File: src/rtl/top3_tracker_if.sv
// Score-stream, dedup-handshake and emit signals of the top-3 tracker.
// The o_conf signal exists only when TOP3_TRACKER_CONF_EN is defined.
interface top3_tracker_if #(
  parameter int SCORE_W = 16
);
  logic               i_valid;
  logic [SCORE_W-1:0] i_score;
  logic               i_last;
  logic               o_ready;
  logic [4:0]         o_tops      [0:2];
  logic [4:0]         o_prev_tops [0:2];
  logic               o_next;
  logic               i_dedup_next;
  logic               o_valid;
  logic [4:0]         o_class;
`ifdef TOP3_TRACKER_CONF_EN
  logic [SCORE_W-1:0] o_conf;
`endif

  modport slave (
    input  i_valid, i_score, i_last, i_dedup_next,
`ifdef TOP3_TRACKER_CONF_EN
    output o_conf,
`endif
    output o_ready, o_tops, o_prev_tops, o_next, o_valid, o_class
  );

  modport master (
    output i_valid, i_score, i_last, i_dedup_next,
`ifdef TOP3_TRACKER_CONF_EN
    input  o_conf,
`endif
    input  o_ready, o_tops, o_prev_tops, o_next, o_valid, o_class
  );
endinterface

File: src/rtl/top3_tracker.sv
// Ranks per-window classifier scores into a top-3, asks the dedup stage for a
// verdict and emits the winner when new. TOP3_TRACKER_CONF_EN adds o_conf.
//
// state     | meaning
// S_COLLECT | accepting score beats, ranking into three slots
// S_REQ     | one-cycle o_next request to the dedup stage
// S_WAIT    | DEDUP_WAIT-cycle verdict window, latch any i_dedup_next
// S_EMIT    | o_valid strobe, commit current top-3 as previous
module top3_tracker #(
  parameter int NUM_CLASSES = 20,
  parameter int SCORE_W     = 16,
  parameter int DEDUP_WAIT  = 4
) (
  input  logic           i_clk,
  input  logic           i_rst,
  top3_tracker_if.slave  bus
);
  localparam int WW = (DEDUP_WAIT < 2) ? 1 : $clog2(DEDUP_WAIT);

  typedef enum logic [1:0] {S_COLLECT, S_REQ, S_WAIT, S_EMIT} state_t;

  state_t             state_q, state_d;
  logic [4:0]         cnt_q, cnt_d;
  logic [WW-1:0]      wait_q, wait_d;
  logic               flag_q, flag_d;
  logic [2:0]         slot_v_q, slot_v_d;
  logic [4:0]         slot_idx_q [3];
  logic [4:0]         slot_idx_d [3];
  logic [SCORE_W-1:0] slot_sc_q  [3];
  logic [SCORE_W-1:0] slot_sc_d  [3];
  logic [4:0]         prev_q [3];
  logic [4:0]         prev_d [3];
  logic               valid_q, valid_d;
  logic [4:0]         class_q, class_d;
  logic [SCORE_W-1:0] conf_q, conf_d;
  logic [4:0]         tops [3];
  logic               beat, rankable, ins0, ins1, ins2;

  always_comb begin
    for (int k = 0; k < 3; k++) tops[k] = slot_v_q[k] ? slot_idx_q[k] : 5'd31;
  end

  assign beat     = bus.i_valid && (state_q == S_COLLECT);
  assign rankable = (cnt_q < 5'(NUM_CLASSES));
  // Strict compare: an equal score never displaces an earlier index.
  assign ins0 = !slot_v_q[0] || (bus.i_score > slot_sc_q[0]);
  assign ins1 = !slot_v_q[1] || (bus.i_score > slot_sc_q[1]);
  assign ins2 = !slot_v_q[2] || (bus.i_score > slot_sc_q[2]);

  always_comb begin
    state_d    = state_q;
    cnt_d      = cnt_q;
    wait_d     = wait_q;
    flag_d     = flag_q;
    slot_v_d   = slot_v_q;
    slot_idx_d = slot_idx_q;
    slot_sc_d  = slot_sc_q;
    prev_d     = prev_q;
    valid_d    = 1'b0;
    class_d    = class_q;
    conf_d     = conf_q;
    case (state_q)
      S_COLLECT: begin
        if (beat) begin
          if (rankable) begin
            if (ins0) begin
              slot_v_d   = {slot_v_q[1:0], 1'b1};
              slot_idx_d = '{cnt_q, slot_idx_q[0], slot_idx_q[1]};
              slot_sc_d  = '{bus.i_score, slot_sc_q[0], slot_sc_q[1]};
            end else if (ins1) begin
              slot_v_d[2:1] = {slot_v_q[1], 1'b1};
              slot_idx_d[2] = slot_idx_q[1];
              slot_sc_d[2]  = slot_sc_q[1];
              slot_idx_d[1] = cnt_q;
              slot_sc_d[1]  = bus.i_score;
            end else if (ins2) begin
              slot_v_d[2]   = 1'b1;
              slot_idx_d[2] = cnt_q;
              slot_sc_d[2]  = bus.i_score;
            end
          end
          if (bus.i_last) begin
            cnt_d   = 5'd0;
            state_d = S_REQ;
          end else if (cnt_q != 5'd31) begin
            cnt_d = cnt_q + 5'd1;
          end
        end
      end
      S_REQ: begin
        flag_d  = 1'b0;
        wait_d  = WW'(DEDUP_WAIT - 1);
        state_d = S_WAIT;
      end
      S_WAIT: begin
        if (bus.i_dedup_next) flag_d = 1'b1;
        if (wait_q == '0) begin
          if (flag_q || bus.i_dedup_next) begin
            state_d = S_EMIT;
            valid_d = 1'b1;
            class_d = tops[0];
            conf_d  = slot_sc_q[0];
          end else begin
            state_d  = S_COLLECT;
            slot_v_d = 3'b000;
          end
        end else begin
          wait_d = wait_q - WW'(1);
        end
      end
      S_EMIT: begin
        prev_d   = tops;
        slot_v_d = 3'b000;
        state_d  = S_COLLECT;
      end
      default: state_d = S_COLLECT;
    endcase
  end

  always_ff @(posedge i_clk or posedge i_rst) begin
    if (i_rst) begin
      state_q  <= S_COLLECT;
      cnt_q    <= '0;
      wait_q   <= '0;
      flag_q   <= 1'b0;
      slot_v_q <= '0;
      valid_q  <= 1'b0;
      class_q  <= '0;
      conf_q   <= '0;
      for (int k = 0; k < 3; k++) begin
        slot_idx_q[k] <= '0;
        slot_sc_q[k]  <= '0;
        prev_q[k]     <= 5'd31;
      end
    end else begin
      state_q    <= state_d;
      cnt_q      <= cnt_d;
      wait_q     <= wait_d;
      flag_q     <= flag_d;
      slot_v_q   <= slot_v_d;
      slot_idx_q <= slot_idx_d;
      slot_sc_q  <= slot_sc_d;
      prev_q     <= prev_d;
      valid_q    <= valid_d;
      class_q    <= class_d;
      conf_q     <= conf_d;
    end
  end

  assign bus.o_ready        = (state_q == S_COLLECT);
  assign bus.o_next         = (state_q == S_REQ);
  assign bus.o_valid        = valid_q;
  assign bus.o_class        = class_q;
  assign bus.o_tops[0]      = tops[0];
  assign bus.o_tops[1]      = tops[1];
  assign bus.o_tops[2]      = tops[2];
  assign bus.o_prev_tops[0] = prev_q[0];
  assign bus.o_prev_tops[1] = prev_q[1];
  assign bus.o_prev_tops[2] = prev_q[2];
`ifdef TOP3_TRACKER_CONF_EN
  assign bus.o_conf         = conf_q;
`else
  logic unused_conf;
  assign unused_conf = ^conf_q;
`endif
endmodule

File: src/flat_wrapper.sv
// flat-port wrapper written by rule: the top's interface ports become plain ports
module top3_tracker_flat 
#(
  parameter int NUM_CLASSES = 20,
  parameter int SCORE_W     = 16,
  parameter int DEDUP_WAIT  = 4
)
  (i_clk, i_rst, bus_i_valid, bus_i_score, bus_i_last, bus_i_dedup_next, bus_o_ready, bus_o_tops, bus_o_prev_tops, bus_o_next, bus_o_valid, bus_o_class);
  top3_tracker_if #(.SCORE_W(SCORE_W)) bus_i ();
  input  logic i_clk;
  input  logic i_rst;
  input wire logic [$bits(bus_i.i_valid)-1:0] bus_i_valid;
  input wire logic [$bits(bus_i.i_score)-1:0] bus_i_score;
  input wire logic [$bits(bus_i.i_last)-1:0] bus_i_last;
  input wire logic [$bits(bus_i.i_dedup_next)-1:0] bus_i_dedup_next;
  output wire logic [$bits(bus_i.o_ready)-1:0] bus_o_ready;
  output wire logic [$bits(bus_i.o_tops)-1:0] bus_o_tops;
  output wire logic [$bits(bus_i.o_prev_tops)-1:0] bus_o_prev_tops;
  output wire logic [$bits(bus_i.o_next)-1:0] bus_o_next;
  output wire logic [$bits(bus_i.o_valid)-1:0] bus_o_valid;
  output wire logic [$bits(bus_i.o_class)-1:0] bus_o_class;
  assign bus_i.i_valid = bus_i_valid;
  assign bus_i.i_score = bus_i_score;
  assign bus_i.i_last = bus_i_last;
  assign bus_i.i_dedup_next = bus_i_dedup_next;
  assign bus_o_ready = bus_i.o_ready;
  assign bus_o_tops = {>>{bus_i.o_tops}};
  assign bus_o_prev_tops = {>>{bus_i.o_prev_tops}};
  assign bus_o_next = bus_i.o_next;
  assign bus_o_valid = bus_i.o_valid;
  assign bus_o_class = bus_i.o_class;
  top3_tracker #(.NUM_CLASSES(NUM_CLASSES), .SCORE_W(SCORE_W), .DEDUP_WAIT(DEDUP_WAIT)) u_core (.i_clk(i_clk), .i_rst(i_rst), .bus(bus_i));
endmodule
File: config.mk
export PLATFORM = asap7
export DESIGN_NAME = top3_tracker_flat
export DESIGN_NICKNAME = d
export VERILOG_FILES = /design/src/rtl/top3_tracker_if.sv /design/src/rtl/top3_tracker.sv /design/src/flat_wrapper.sv
export SDC_FILE = /design/constraint.sdc
export NUM_CORES = 1
export LEC_CHECK = 0
export ABC_AREA = 1
export BUFFER_PORTS_ARGS = -buffer_cell BUFx2_ASAP7_75t_R
export CAP_MARGIN = 40
export CORE_MARGIN = 1
export CORE_UTILIZATION = 40
export CORNER = BC
export DETAILED_ROUTE_END_ITERATION = 7
export SLEW_MARGIN = 15
export SYNTH_ARGS = -nofsm -noshare
export SYNTH_HDL_FRONTEND = slang
export SYNTH_SLANG_ARGS = --single-unit
export TNS_END_PERCENT = 50
File: constraint.sdc
# times in ps, capacitances in fF
create_clock -name i_clk -period 597 [get_ports i_clk]
set_clock_uncertainty 20 [all_clocks]
set_input_delay 179.1 -clock i_clk [delete_from_list [all_inputs] [get_ports i_clk]]
set_output_delay 179.1 -clock i_clk [all_outputs]
set_load 1 [all_outputs]
==> results of run 1 <==
==> cell usage in the layout (no fill, tap or decap), types with 2 or more instances in the layout <==
cell type / count
AND2x2: 21
AO21x1: 70
INVx5: 2
INVx1: 115
TIEHIx1: 97
BUFx6f: 4
OAI21x1: 69
BUFx4: 9
NOR3x1: 5
BUFx3: 5
XOR2x2: 24
BUFx2: 58
OR2x2: 3
BUFx16f: 2
NAND2x1: 114
CKINVDCx6p67: 4
AOI21x1: 20
OA21x2: 10
XNOR2x2: 15
DFFASRHQNx1: 97
AND2x4: 2
MAJx2: 5
AOI22x1: 4
NOR2x1: 112
NAND3x1: 48
AND3x1: 16
NAND2x2: 43
==> path summary, 6_finish.rpt <==
path	start	endpoint	depth (start not counted)
max	bus_i_score[14]	u_core.slot_idx_q[10]	13
min	u_core.wait_q[1]	u_core.wait_q[1]	1
max reg2reg	u_core.slot_sc_q[31]	u_core.slot_sc_q[7]	12
min reg2reg	u_core.wait_q[1]	u_core.wait_q[1]	1
max in group asynchronous	i_rst	u_core.bus.o_prev_tops[10]	4
min in group asynchronous	i_rst	u_core.bus.o_class[1]	2
==> final cells by class <==
type / count / area share [%]
tie cells: 97 / 3.47
well taps: 122 / 2.91
clock inverters: 7 / 1.57
inverters: 116 / 4.16
multi-input cells: 585 / 52.1
clock buffers: 9 / 0.750
repair buffers: 70 / 5.02
flip-flops and latches: 97 / 30.0
==> routing by layer <==
| metal | up-vias | global-route usage (%) | share of wire [%] |
|---|---|---|---|
| M6 | 0 | 0 | 0 |
| M3 | 217 | 14.7 | 50 |
| M1 | 2799 | - | - |
| M7 | - | 0 | 0 |
| M2 | 3967 | 16.9 | 42 |
| M4 | 41 | 1.35 | 5.4 |
| M5 | 0 | 1.73 | 2.2 |
==> cell families after synthesis <==
| logic type | share of synthesized area (%) |
|---|---|
| flip-flops | 33.4 |
| adder cells (fa/ha/maj) | 0.595 |
| XOR/XNOR | 5.68 |
| buffers and inverters | 8.71 |
| other | 0.0397 |
| AO/OA/AOI/OAI | 16.6 |
| AND/OR/NAND/NOR | 35.1 |
==> stage by stage <==
step / utilization (%) / total power (uW) / hold slack (ps) / cells
6_report: 45.0 / 1750 / 17.8 / 1103
5_1_grt: 45.0 / 1830 / 19.0 / 1103
4_1_cts: 45.0 / 1770 / 17.8 / 1103
3_5_place_dp: 43.9 / 1610 / 17.7 / 1087
3_3_place_gp: 43.6 / 1600 / 17.4 / 1084
2_1_floorplan: - / 1490 / 16.1 / 946
==> sequential cells by signal, summed over array words and instances (netlist names) <==
register and count:
u_core.slot_sc_q 48, u_core.bus.o_prev_tops 15, u_core.slot_idx_q 15, u_core.bus.o_class 5, u_core.cnt_q 5, u_core.slot_v_q 3, u_core.state_q 2, u_core.wait_q 2
u_core.bus.o_valid 1, u_core.flag_q 1
==> worst max-delay path: stages <==
cell and delay (ps):
BUFx2 24, XOR2x2 28, NAND2x1 11, INVx1 9, AND2x4 17, NAND2x2 12, NOR2x1 12, NOR2x1 9
OAI21x1 11, BUFx6f 40, AND2x4 52, NOR2x1 14, AO21x1 13
==> where the power goes <==
group	switching, uW	internal [uW]
Clock	107	50.3
Combinational	627	455
Sequential	118	396
==> flow_metrics.env, run 1 <==
export IMPL_seq_area_frac_synth_pct=33.4
export IMPL_ctsHtreeMaxLevel=3
export IMPL_crit_fanout=61
export IMPL_drv_slew=0
export IMPL_drt_iter0_drc=147
export IMPL_syn_area_um2=110
export IMPL_post_dp_cell_area_um2=120
export IMPL_routed_via_density=6.37
export IMPL_min_period_ps=428
export IMPL_synth_top_area_share_pct=33.4
export IMPL_cts_buffers_inserted=9
export IMPL_area_growth_syn_to_layout_pct=11.1
export IMPL_synth_top_flop_cell="DFFASRHQNx1"
export IMPL_synthCells=850
export IMPL_post_cts_repair_setup_buffers=0
export IMPL_firstDrtPassIters=4
export IMPL_post_cts_resized=0
export IMPL_max_freq_mhz=2340
export IMPL_fin_crit_sh_pct=71.6
export IMPL_track_usage_pct=7.12
export IMPL_cp_data_arrival_time_ps=446
export IMPL_place_congestion=0.555
export IMPL_reg2reg_slack_ps=262
export IMPL_vias=7024
export IMPL_p_per_area_mw_per_mm2=14300
export IMPL_wl_m2_um=830
export IMPL_avgSynthCellArea_um2=0.130
export IMPL_ys_top_cells_by_count="INVx1 (116), NAND2x1 (114), NOR2x1 (112)"
export IMPL_required_ps=615
export IMPL_die_w_um=18.6
export IMPL_drive_above_1_share_pct=21.4
export IMPL_synth_area_top_cells="DFFASRHQNx1 (33%), NAND2x1 (9.1%), NOR2x1 (8.9%)"
export IMPL_leakagePower_uw=0.0635
export IMPL_tns_ps=0
export IMPL_clkLatencyLatePin_ps=54
export IMPL_cts_path_max_buffers=2
export IMPL_final_nets=997
export IMPL_hold_viol=0
export IMPL_cts_tree="built"
export IMPL_die_area_um2=346
export IMPL_multiInputGateArea_um2=63.8
export IMPL_end_kind="flop"
export IMPL_grt_max_degree=64
export IMPL_n_antenna_cell=0
export IMPL_slew_headroom_pct=61.8
export IMPL_wl_m3_um=978
export IMPL_wl_per_cell_um=1.78
export IMPL_async_flop_share_pct=100
export IMPL_dieHeight_um=18.6
export IMPL_drv_cap=0
export IMPL_grt_pass1_vias=6520
export IMPL_critPathKind="in -> reg"
export IMPL_num_fill_cells=1477
export IMPL_peakVddDrop_mv=5.04
export IMPL_regArea_um2=36.8
export IMPL_worstMarginPinSlew_ps=122
export IMPL_core_area_um2=272
export IMPL_status="finished, final reports clean"
export IMPL_holdBufCountCts=0
export IMPL_ys_seq_elements=97
export IMPL_setup_viol=0
export IMPL_hpwl_mm=1.45
export IMPL_cts_sinks=97
export IMPL_synth_top_cell_by_area="DFFASRHQNx1"
export IMPL_drc=0
export IMPL_numPortBuffers=58
export IMPL_cts_root_buf="BUFx4"
export IMPL_ant_nets=0
export IMPL_grt_pass1_wl_mm=3.20
export IMPL_rsz0062_at_grt="false"
export IMPL_grt_overflow=0
export IMPL_hold_path_class="reg -> reg"
export IMPL_m4_length_um=105
export IMPL_synthMostInstantiatedCell="INVx1"
export IMPL_cp_start_kind="primary input"
export IMPL_initial_core_util_pct=40.5
export IMPL_synth_cell_type_count=29
export IMPL_path_clk_slew_ps=29
export IMPL_fp_row_count=61
export IMPL_pre_cts_slack_ps=116
export IMPL_ios=59
export IMPL_yosysWarnings=1
export IMPL_setup_slack_ps=169
export IMPL_stdcell_area_um2=122
export IMPL_totalWireLength_mm=1.96
Note: power is estimated with default switching activity, not from simulation.
==> inputs of run 2 (changes only) <==
- clock period: 597 -> 355 ps (I/O delays scaled with it)
==> flow_metrics.env, run 2 (synthesized netlist as in run 1, its figures left out) <==
export IMPL_critPathKind="in -> reg"
export IMPL_vias=7212
export IMPL_routed_via_density=6.13
export IMPL_drc=0
export IMPL_end_kind="flop"
export IMPL_ctsHtreeMaxLevel=3
export IMPL_track_usage_pct=7.43
export IMPL_post_cts_repair_setup_buffers=0
export IMPL_die_area_um2=346
export IMPL_switchingPower_uw=1450
export IMPL_setup_slack_ps=44.6
export IMPL_cts_path_max_buffers=2
export IMPL_p_per_area_mw_per_mm2=23700
export IMPL_cts_buffers_inserted=9
export IMPL_drv_slew=0
export IMPL_cp_data_arrival_time_ps=330
export IMPL_cp_start_kind="primary input"
export IMPL_peakVddDrop_mv=9.66
export IMPL_regMostFlops="u_core.slot_sc_q"
export IMPL_largest_register_ffs=48
export IMPL_wl_m3_mm=1.03
export IMPL_final_nets=1070
export IMPL_required_ps=374
export IMPL_ant_nets=0
export IMPL_clockPowerShare_pct=8.4
export IMPL_cts_sinks=97
export IMPL_crit_fanout=16
export IMPL_grt_pass1_wl_mm=3.34
export IMPL_drv_cap=0
export IMPL_area_growth_syn_to_layout_pct=16.8
export IMPL_hold_path_class="reg -> reg"
export IMPL_pwr_share_comb_pct=63.3
export IMPL_pre_cts_slack_ps=-8.15
export IMPL_setup_viol=0
export IMPL_fin_crit_sh_pct=87.4
export IMPL_p_sw_share_pct=47.6
export IMPL_dieHeight_um=18.6
export IMPL_path_clk_slew_ps=25
export IMPL_mostFrequentLayoutCells="INVx1 (115), NAND2x1 (114), NOR2x1 (112)"
export IMPL_min_period_ps=310
export IMPL_place_congestion=0.547
export IMPL_drive_above_1_share_pct=26.9
export IMPL_hpwl_mm=1.58
export IMPL_grt_max_degree=31
export IMPL_cts_root_buf="BUFx4"
export IMPL_tns_ps=0
export IMPL_hold_viol=0
export IMPL_final_common_cell="INVx1"
export IMPL_drt_iter0_drc=149
export IMPL_numPortBuffers=58
export IMPL_fp_row_count=61
export IMPL_die_w_um=18.6
export IMPL_num_fill_cells=1461
export IMPL_wl_m2_um=833
export IMPL_wl_per_cell_um=1.72
export IMPL_power_internal_uw=1600
export IMPL_totalWireLength_mm=2.02
export IMPL_clkLatencyLatePin_ps=53
export IMPL_initial_core_util_pct=40.5
export IMPL_leakagePower_uw=0.0705
export IMPL_grt_overflow=0
export IMPL_pwr_share_seq_pct=28.3
export IMPL_cts_tree="built"
export IMPL_post_cts_resized=0
export IMPL_worstMarginPinSlew_ps=109
export IMPL_m4_length_um=106
export IMPL_firstDrtPassIters=3
export IMPL_holdBufCountCts=0
export IMPL_status="finished, final reports clean"
export IMPL_ios=59
export IMPL_grt_pass1_vias=6904
export IMPL_core_area_um2=272
export IMPL_n_antenna_cell=0
export IMPL_slew_headroom_pct=66.0
export IMPL_max_freq_mhz=3220
export IMPL_rsz0062_at_grt="false"
-- run 2: cell count changes in the layout (fill, tap and decap cells not counted), sizes merged --
cell and delta:
BUF +73, CKINVDC -2, INV +2
-- run 2: critical path, stage by stage --
cell and delay [ps]:
BUFx2 20, XOR2x2 25, NAND2x1 13, INVx1 8, AND2x4 16, NAND2x2 12, NOR2x1 12, NOR2x1 10
OAI21x1 10, OAI21x1 27, BUFx3 35, NAND3x1 15, NAND2x2 12
-- run 2: area by class of cell --
| cell class | instances | area (um2) | share of cell area, % |
|---|---|---|---|
| clock buffer | 9 | 0.919 | 0.714 |
| clock inverter | 7 | 1.41 | 1.10 |
| inverter | 116 | 5.09 | 3.95 |
| multi-input combinational | 585 | 63.8 | 49.6 |
| sequential | 97 | 36.8 | 28.6 |
| tap | 122 | 3.56 | 2.76 |
| tie | 97 | 4.24 | 3.30 |
| timing repair buffer | 143 | 12.9 | 10.1 |
-- run 2: power by group through the flow --
stage	Clock, uW	Combinational [uW]	Sequential (uW)
after floorplan	0	1650	850
after global placement	0	1930	878
after detailed placement	0	1940	880
after CTS	261	1950	867
after global routing	271	2030	881
final	256	1930	864
-- run 2: worst paths after layout --
kind	end	cells after the start	slack, ps	start
max in group asynchronous	u_core.slot_sc_q[37]	3	186	i_rst
min reg2reg	u_core.wait_q[1]	1	18	u_core.wait_q[1]
min	u_core.wait_q[1]	1	18	u_core.wait_q[1]
min in group asynchronous	u_core.bus.o_class[1]	2	51	i_rst
max reg2reg	u_core.slot_sc_q[11]	11	59	u_core.slot_sc_q[42]
max	u_core.slot_sc_q[11]	13	45	bus_i_score[15]
-- run 2: layer usage --
metal | up-vias | GRT usage (%) | share of wire, %
M5 | 0 | 1.69 | 2.3
M3 | 195 | 15.8 | 51
M7 | - | 0 | 0
M6 | 0 | 0 | 0
M4 | 39 | 1.63 | 5.2
M1 | 2945 | - | -
M2 | 4033 | 17.0 | 41
-- run 2: through the flow --
| step | utilization [%] | instance area, um2 | cells | power (uW) | hold WS (ps) |
|---|---|---|---|---|---|
| floorplan | - | 114 | 946 | 2500 | 16.1 |
| global placement | 46.4 | 126 | 1160 | 2810 | 17.5 |
| detailed placement | 46.4 | 126 | 1160 | 2820 | 17.7 |
| CTS | 47.3 | 129 | 1176 | 3080 | 17.9 |
| global route | 47.3 | 129 | 1176 | 3180 | 19.0 |
| finish | 47.3 | 129 | 1176 | 3050 | 18.2 |
==> inputs of run 3 (changes only) <==
- MAX_ROUTING_LAYER: default -> M5
- clock period: 355 -> 270 ps (I/O delays scaled with it)
==> flow_metrics.env, run 3 (synthesized netlist as in run 1, its figures left out) <==
export IMPL_die_area_um2=346
export IMPL_core_area_um2=272
export IMPL_grt_max_degree=41
export IMPL_cts_buffers_inserted=9
export IMPL_min_period_ps=286
export IMPL_vias=7467
export IMPL_area_growth_syn_to_layout_pct=23.8
export IMPL_firstDrtPassIters=5
export IMPL_final_common_cell="INVx1"
export IMPL_crit_fanout=15
export IMPL_n_antenna_cell=0
export IMPL_status="finished with violations"
export IMPL_clkLatencyLatePin_ps=52
export IMPL_routed_via_density=6.08
export IMPL_cts_tree="built"
export IMPL_end_kind="flop"
export IMPL_cp_start_kind="primary input"
export IMPL_dieHeight_um=18.6
export IMPL_hpwl_mm=1.63
export IMPL_numPortBuffers=58
export IMPL_ios=59
export IMPL_grt_overflow=0
export IMPL_cts_path_max_buffers=2
export IMPL_totalWireLength_mm=2.07
export IMPL_drc=0
export IMPL_track_usage_pct=9.78
export IMPL_rsz0062_at_grt="true"
export IMPL_hold_viol=0
export IMPL_cts_root_buf="BUFx4"
export IMPL_largest_register_ffs=48
export IMPL_violations="negative setup slack"
export IMPL_leakagePower_uw=0.0785
export IMPL_mostFrequentLayoutCells="INVx1 (112), NAND2x1 (108), BUFx3 (105)"
export IMPL_slew_headroom_pct=77.6
export IMPL_p_per_area_mw_per_mm2=31900
export IMPL_peakVddDrop_mv=12.7
export IMPL_drt_iter0_drc=125
export IMPL_dpl_cell_count=1200
export IMPL_path_clk_slew_ps=28
export IMPL_initial_core_util_pct=40.5
export IMPL_cp_data_arrival_time_ps=313
export IMPL_grt_pass1_vias=6870
export IMPL_worstMarginPinSlew_ps=71.8
export IMPL_final_nets=1122
export IMPL_p_total_uw=4360
export IMPL_place_congestion=0.581
export IMPL_setup_slack_ps=-15.9
export IMPL_drv_slew=0
export IMPL_cts_sinks=97
export IMPL_wl_per_cell_um=1.69
export IMPL_ctsHtreeMaxLevel=3
export IMPL_setup_viol=65
export IMPL_fp_row_count=61
export IMPL_drv_cap=0
export IMPL_hold_worst_slack_ps=11.6
export IMPL_hold_path_class="in -> async"
export IMPL_drive_above_1_share_pct=33.1
export IMPL_grt_pass1_wl_mm=3.36
export IMPL_required_ps=298
export IMPL_final_cell_count_no_fill=1228
export IMPL_ant_nets=0
export IMPL_max_freq_mhz=3500
export IMPL_die_w_um=18.6
export IMPL_holdBufCountCts=0
export IMPL_fin_crit_sh_pct=106
export IMPL_critPathKind="in -> reg"
export IMPL_regMostFlops="u_core.slot_sc_q"
## run 3: changes by cell type in the layout (fill, tap and decap cells not counted), moves of 2 or more
cell,delta
NOR2x1,-22
NAND2x2,+6
INVx1,-3
BUFx3,+42
NOR2x2,+22
INVx2,+3
BUFx2,-2
BUFx12f,+2
NAND2x1,-6
BUFx6f,+9
## run 3: what timing repair did
action / in CTS / in global routing
gates cloned: 0 / 2
setup endpoints to repair: 81 / 66
setup buffers: 10 / 0
hold endpoints to repair: 0 / 0
pin swaps: 6 / 8
gates resized for setup: 12 / 17
## run 3: power by group
| group | leakage, uW | internal (uW) | total (uW) | switching, uW |
|---|---|---|---|---|
| logic | 0.0661 | 1340 | 2910 | 1570 |
| clock network | 0.00147 | 112 | 350 | 238 |
| registers | 0.0110 | 876 | 1100 | 221 |
## run 3: path summary, 6_finish.rpt
kind,startpoint,to,slack (ps),cells past startpoint
max,bus_i_score[7],u_core.slot_sc_q[7],-16,14
min,i_rst,u_core.bus.o_class[2],12,2
max reg2reg,u_core.slot_sc_q[19],u_core.slot_sc_q[7],-11,13
min reg2reg,u_core.wait_q[1],u_core.wait_q[1],18,1
max in group asynchronous,i_rst,u_core.bus.o_prev_tops[10],151,3
min in group i_clk,u_core.wait_q[1],u_core.wait_q[1],18,1
## run 3: final cells by class
cell class	instances	area, um2
Multi-Input combinational cell	585	65.5
Timing Repair Buffer	195	18.4
Tie cell	97	4.24
Fill cell	1513	136
Inverter	116	5.13
Clock buffer	9	0.919
Tap cell	122	3.56
Sequential cell	97	36.8
Clock inverter	7	1.90
## run 3: routing by layer
layer	track usage (%)	wire length, um	up-vias
M1	-	-	3049
M2	18.2	879	4137
M3	15.5	1050	239
M4	1.42	105	42
M5	1.32	37	0
M6	-	0	0
M7	-	0	-
## run 3: worst max-delay path, cell delays in order
cell     delay, ps
BUFx2           22
XOR2x2          27
NAND2x1         13
NOR2x1          14
INVx1           14
BUFx3           15
NOR2x1           9
NAND3x1         12
AOI21x1         14
BUFx6f          20
NAND3x1         25
NAND2x1         13
NAND2x2         11
NAND2x2          6
## run 3: through the flow
stage	instance area (um2)	setup TNS [ps]	worst slack, ps	utilization [%]
6_report	136	-430	-15.9	50.1
5_1_grt	136	-916	-20.2	50.1
4_1_cts	135	-468	-10.9	49.8
3_5_place_dp	131	-4043	-64.8	48.2
3_3_place_gp	131	-3966	-65.2	48.2
2_1_floorplan	117	-2751	-55.4	-
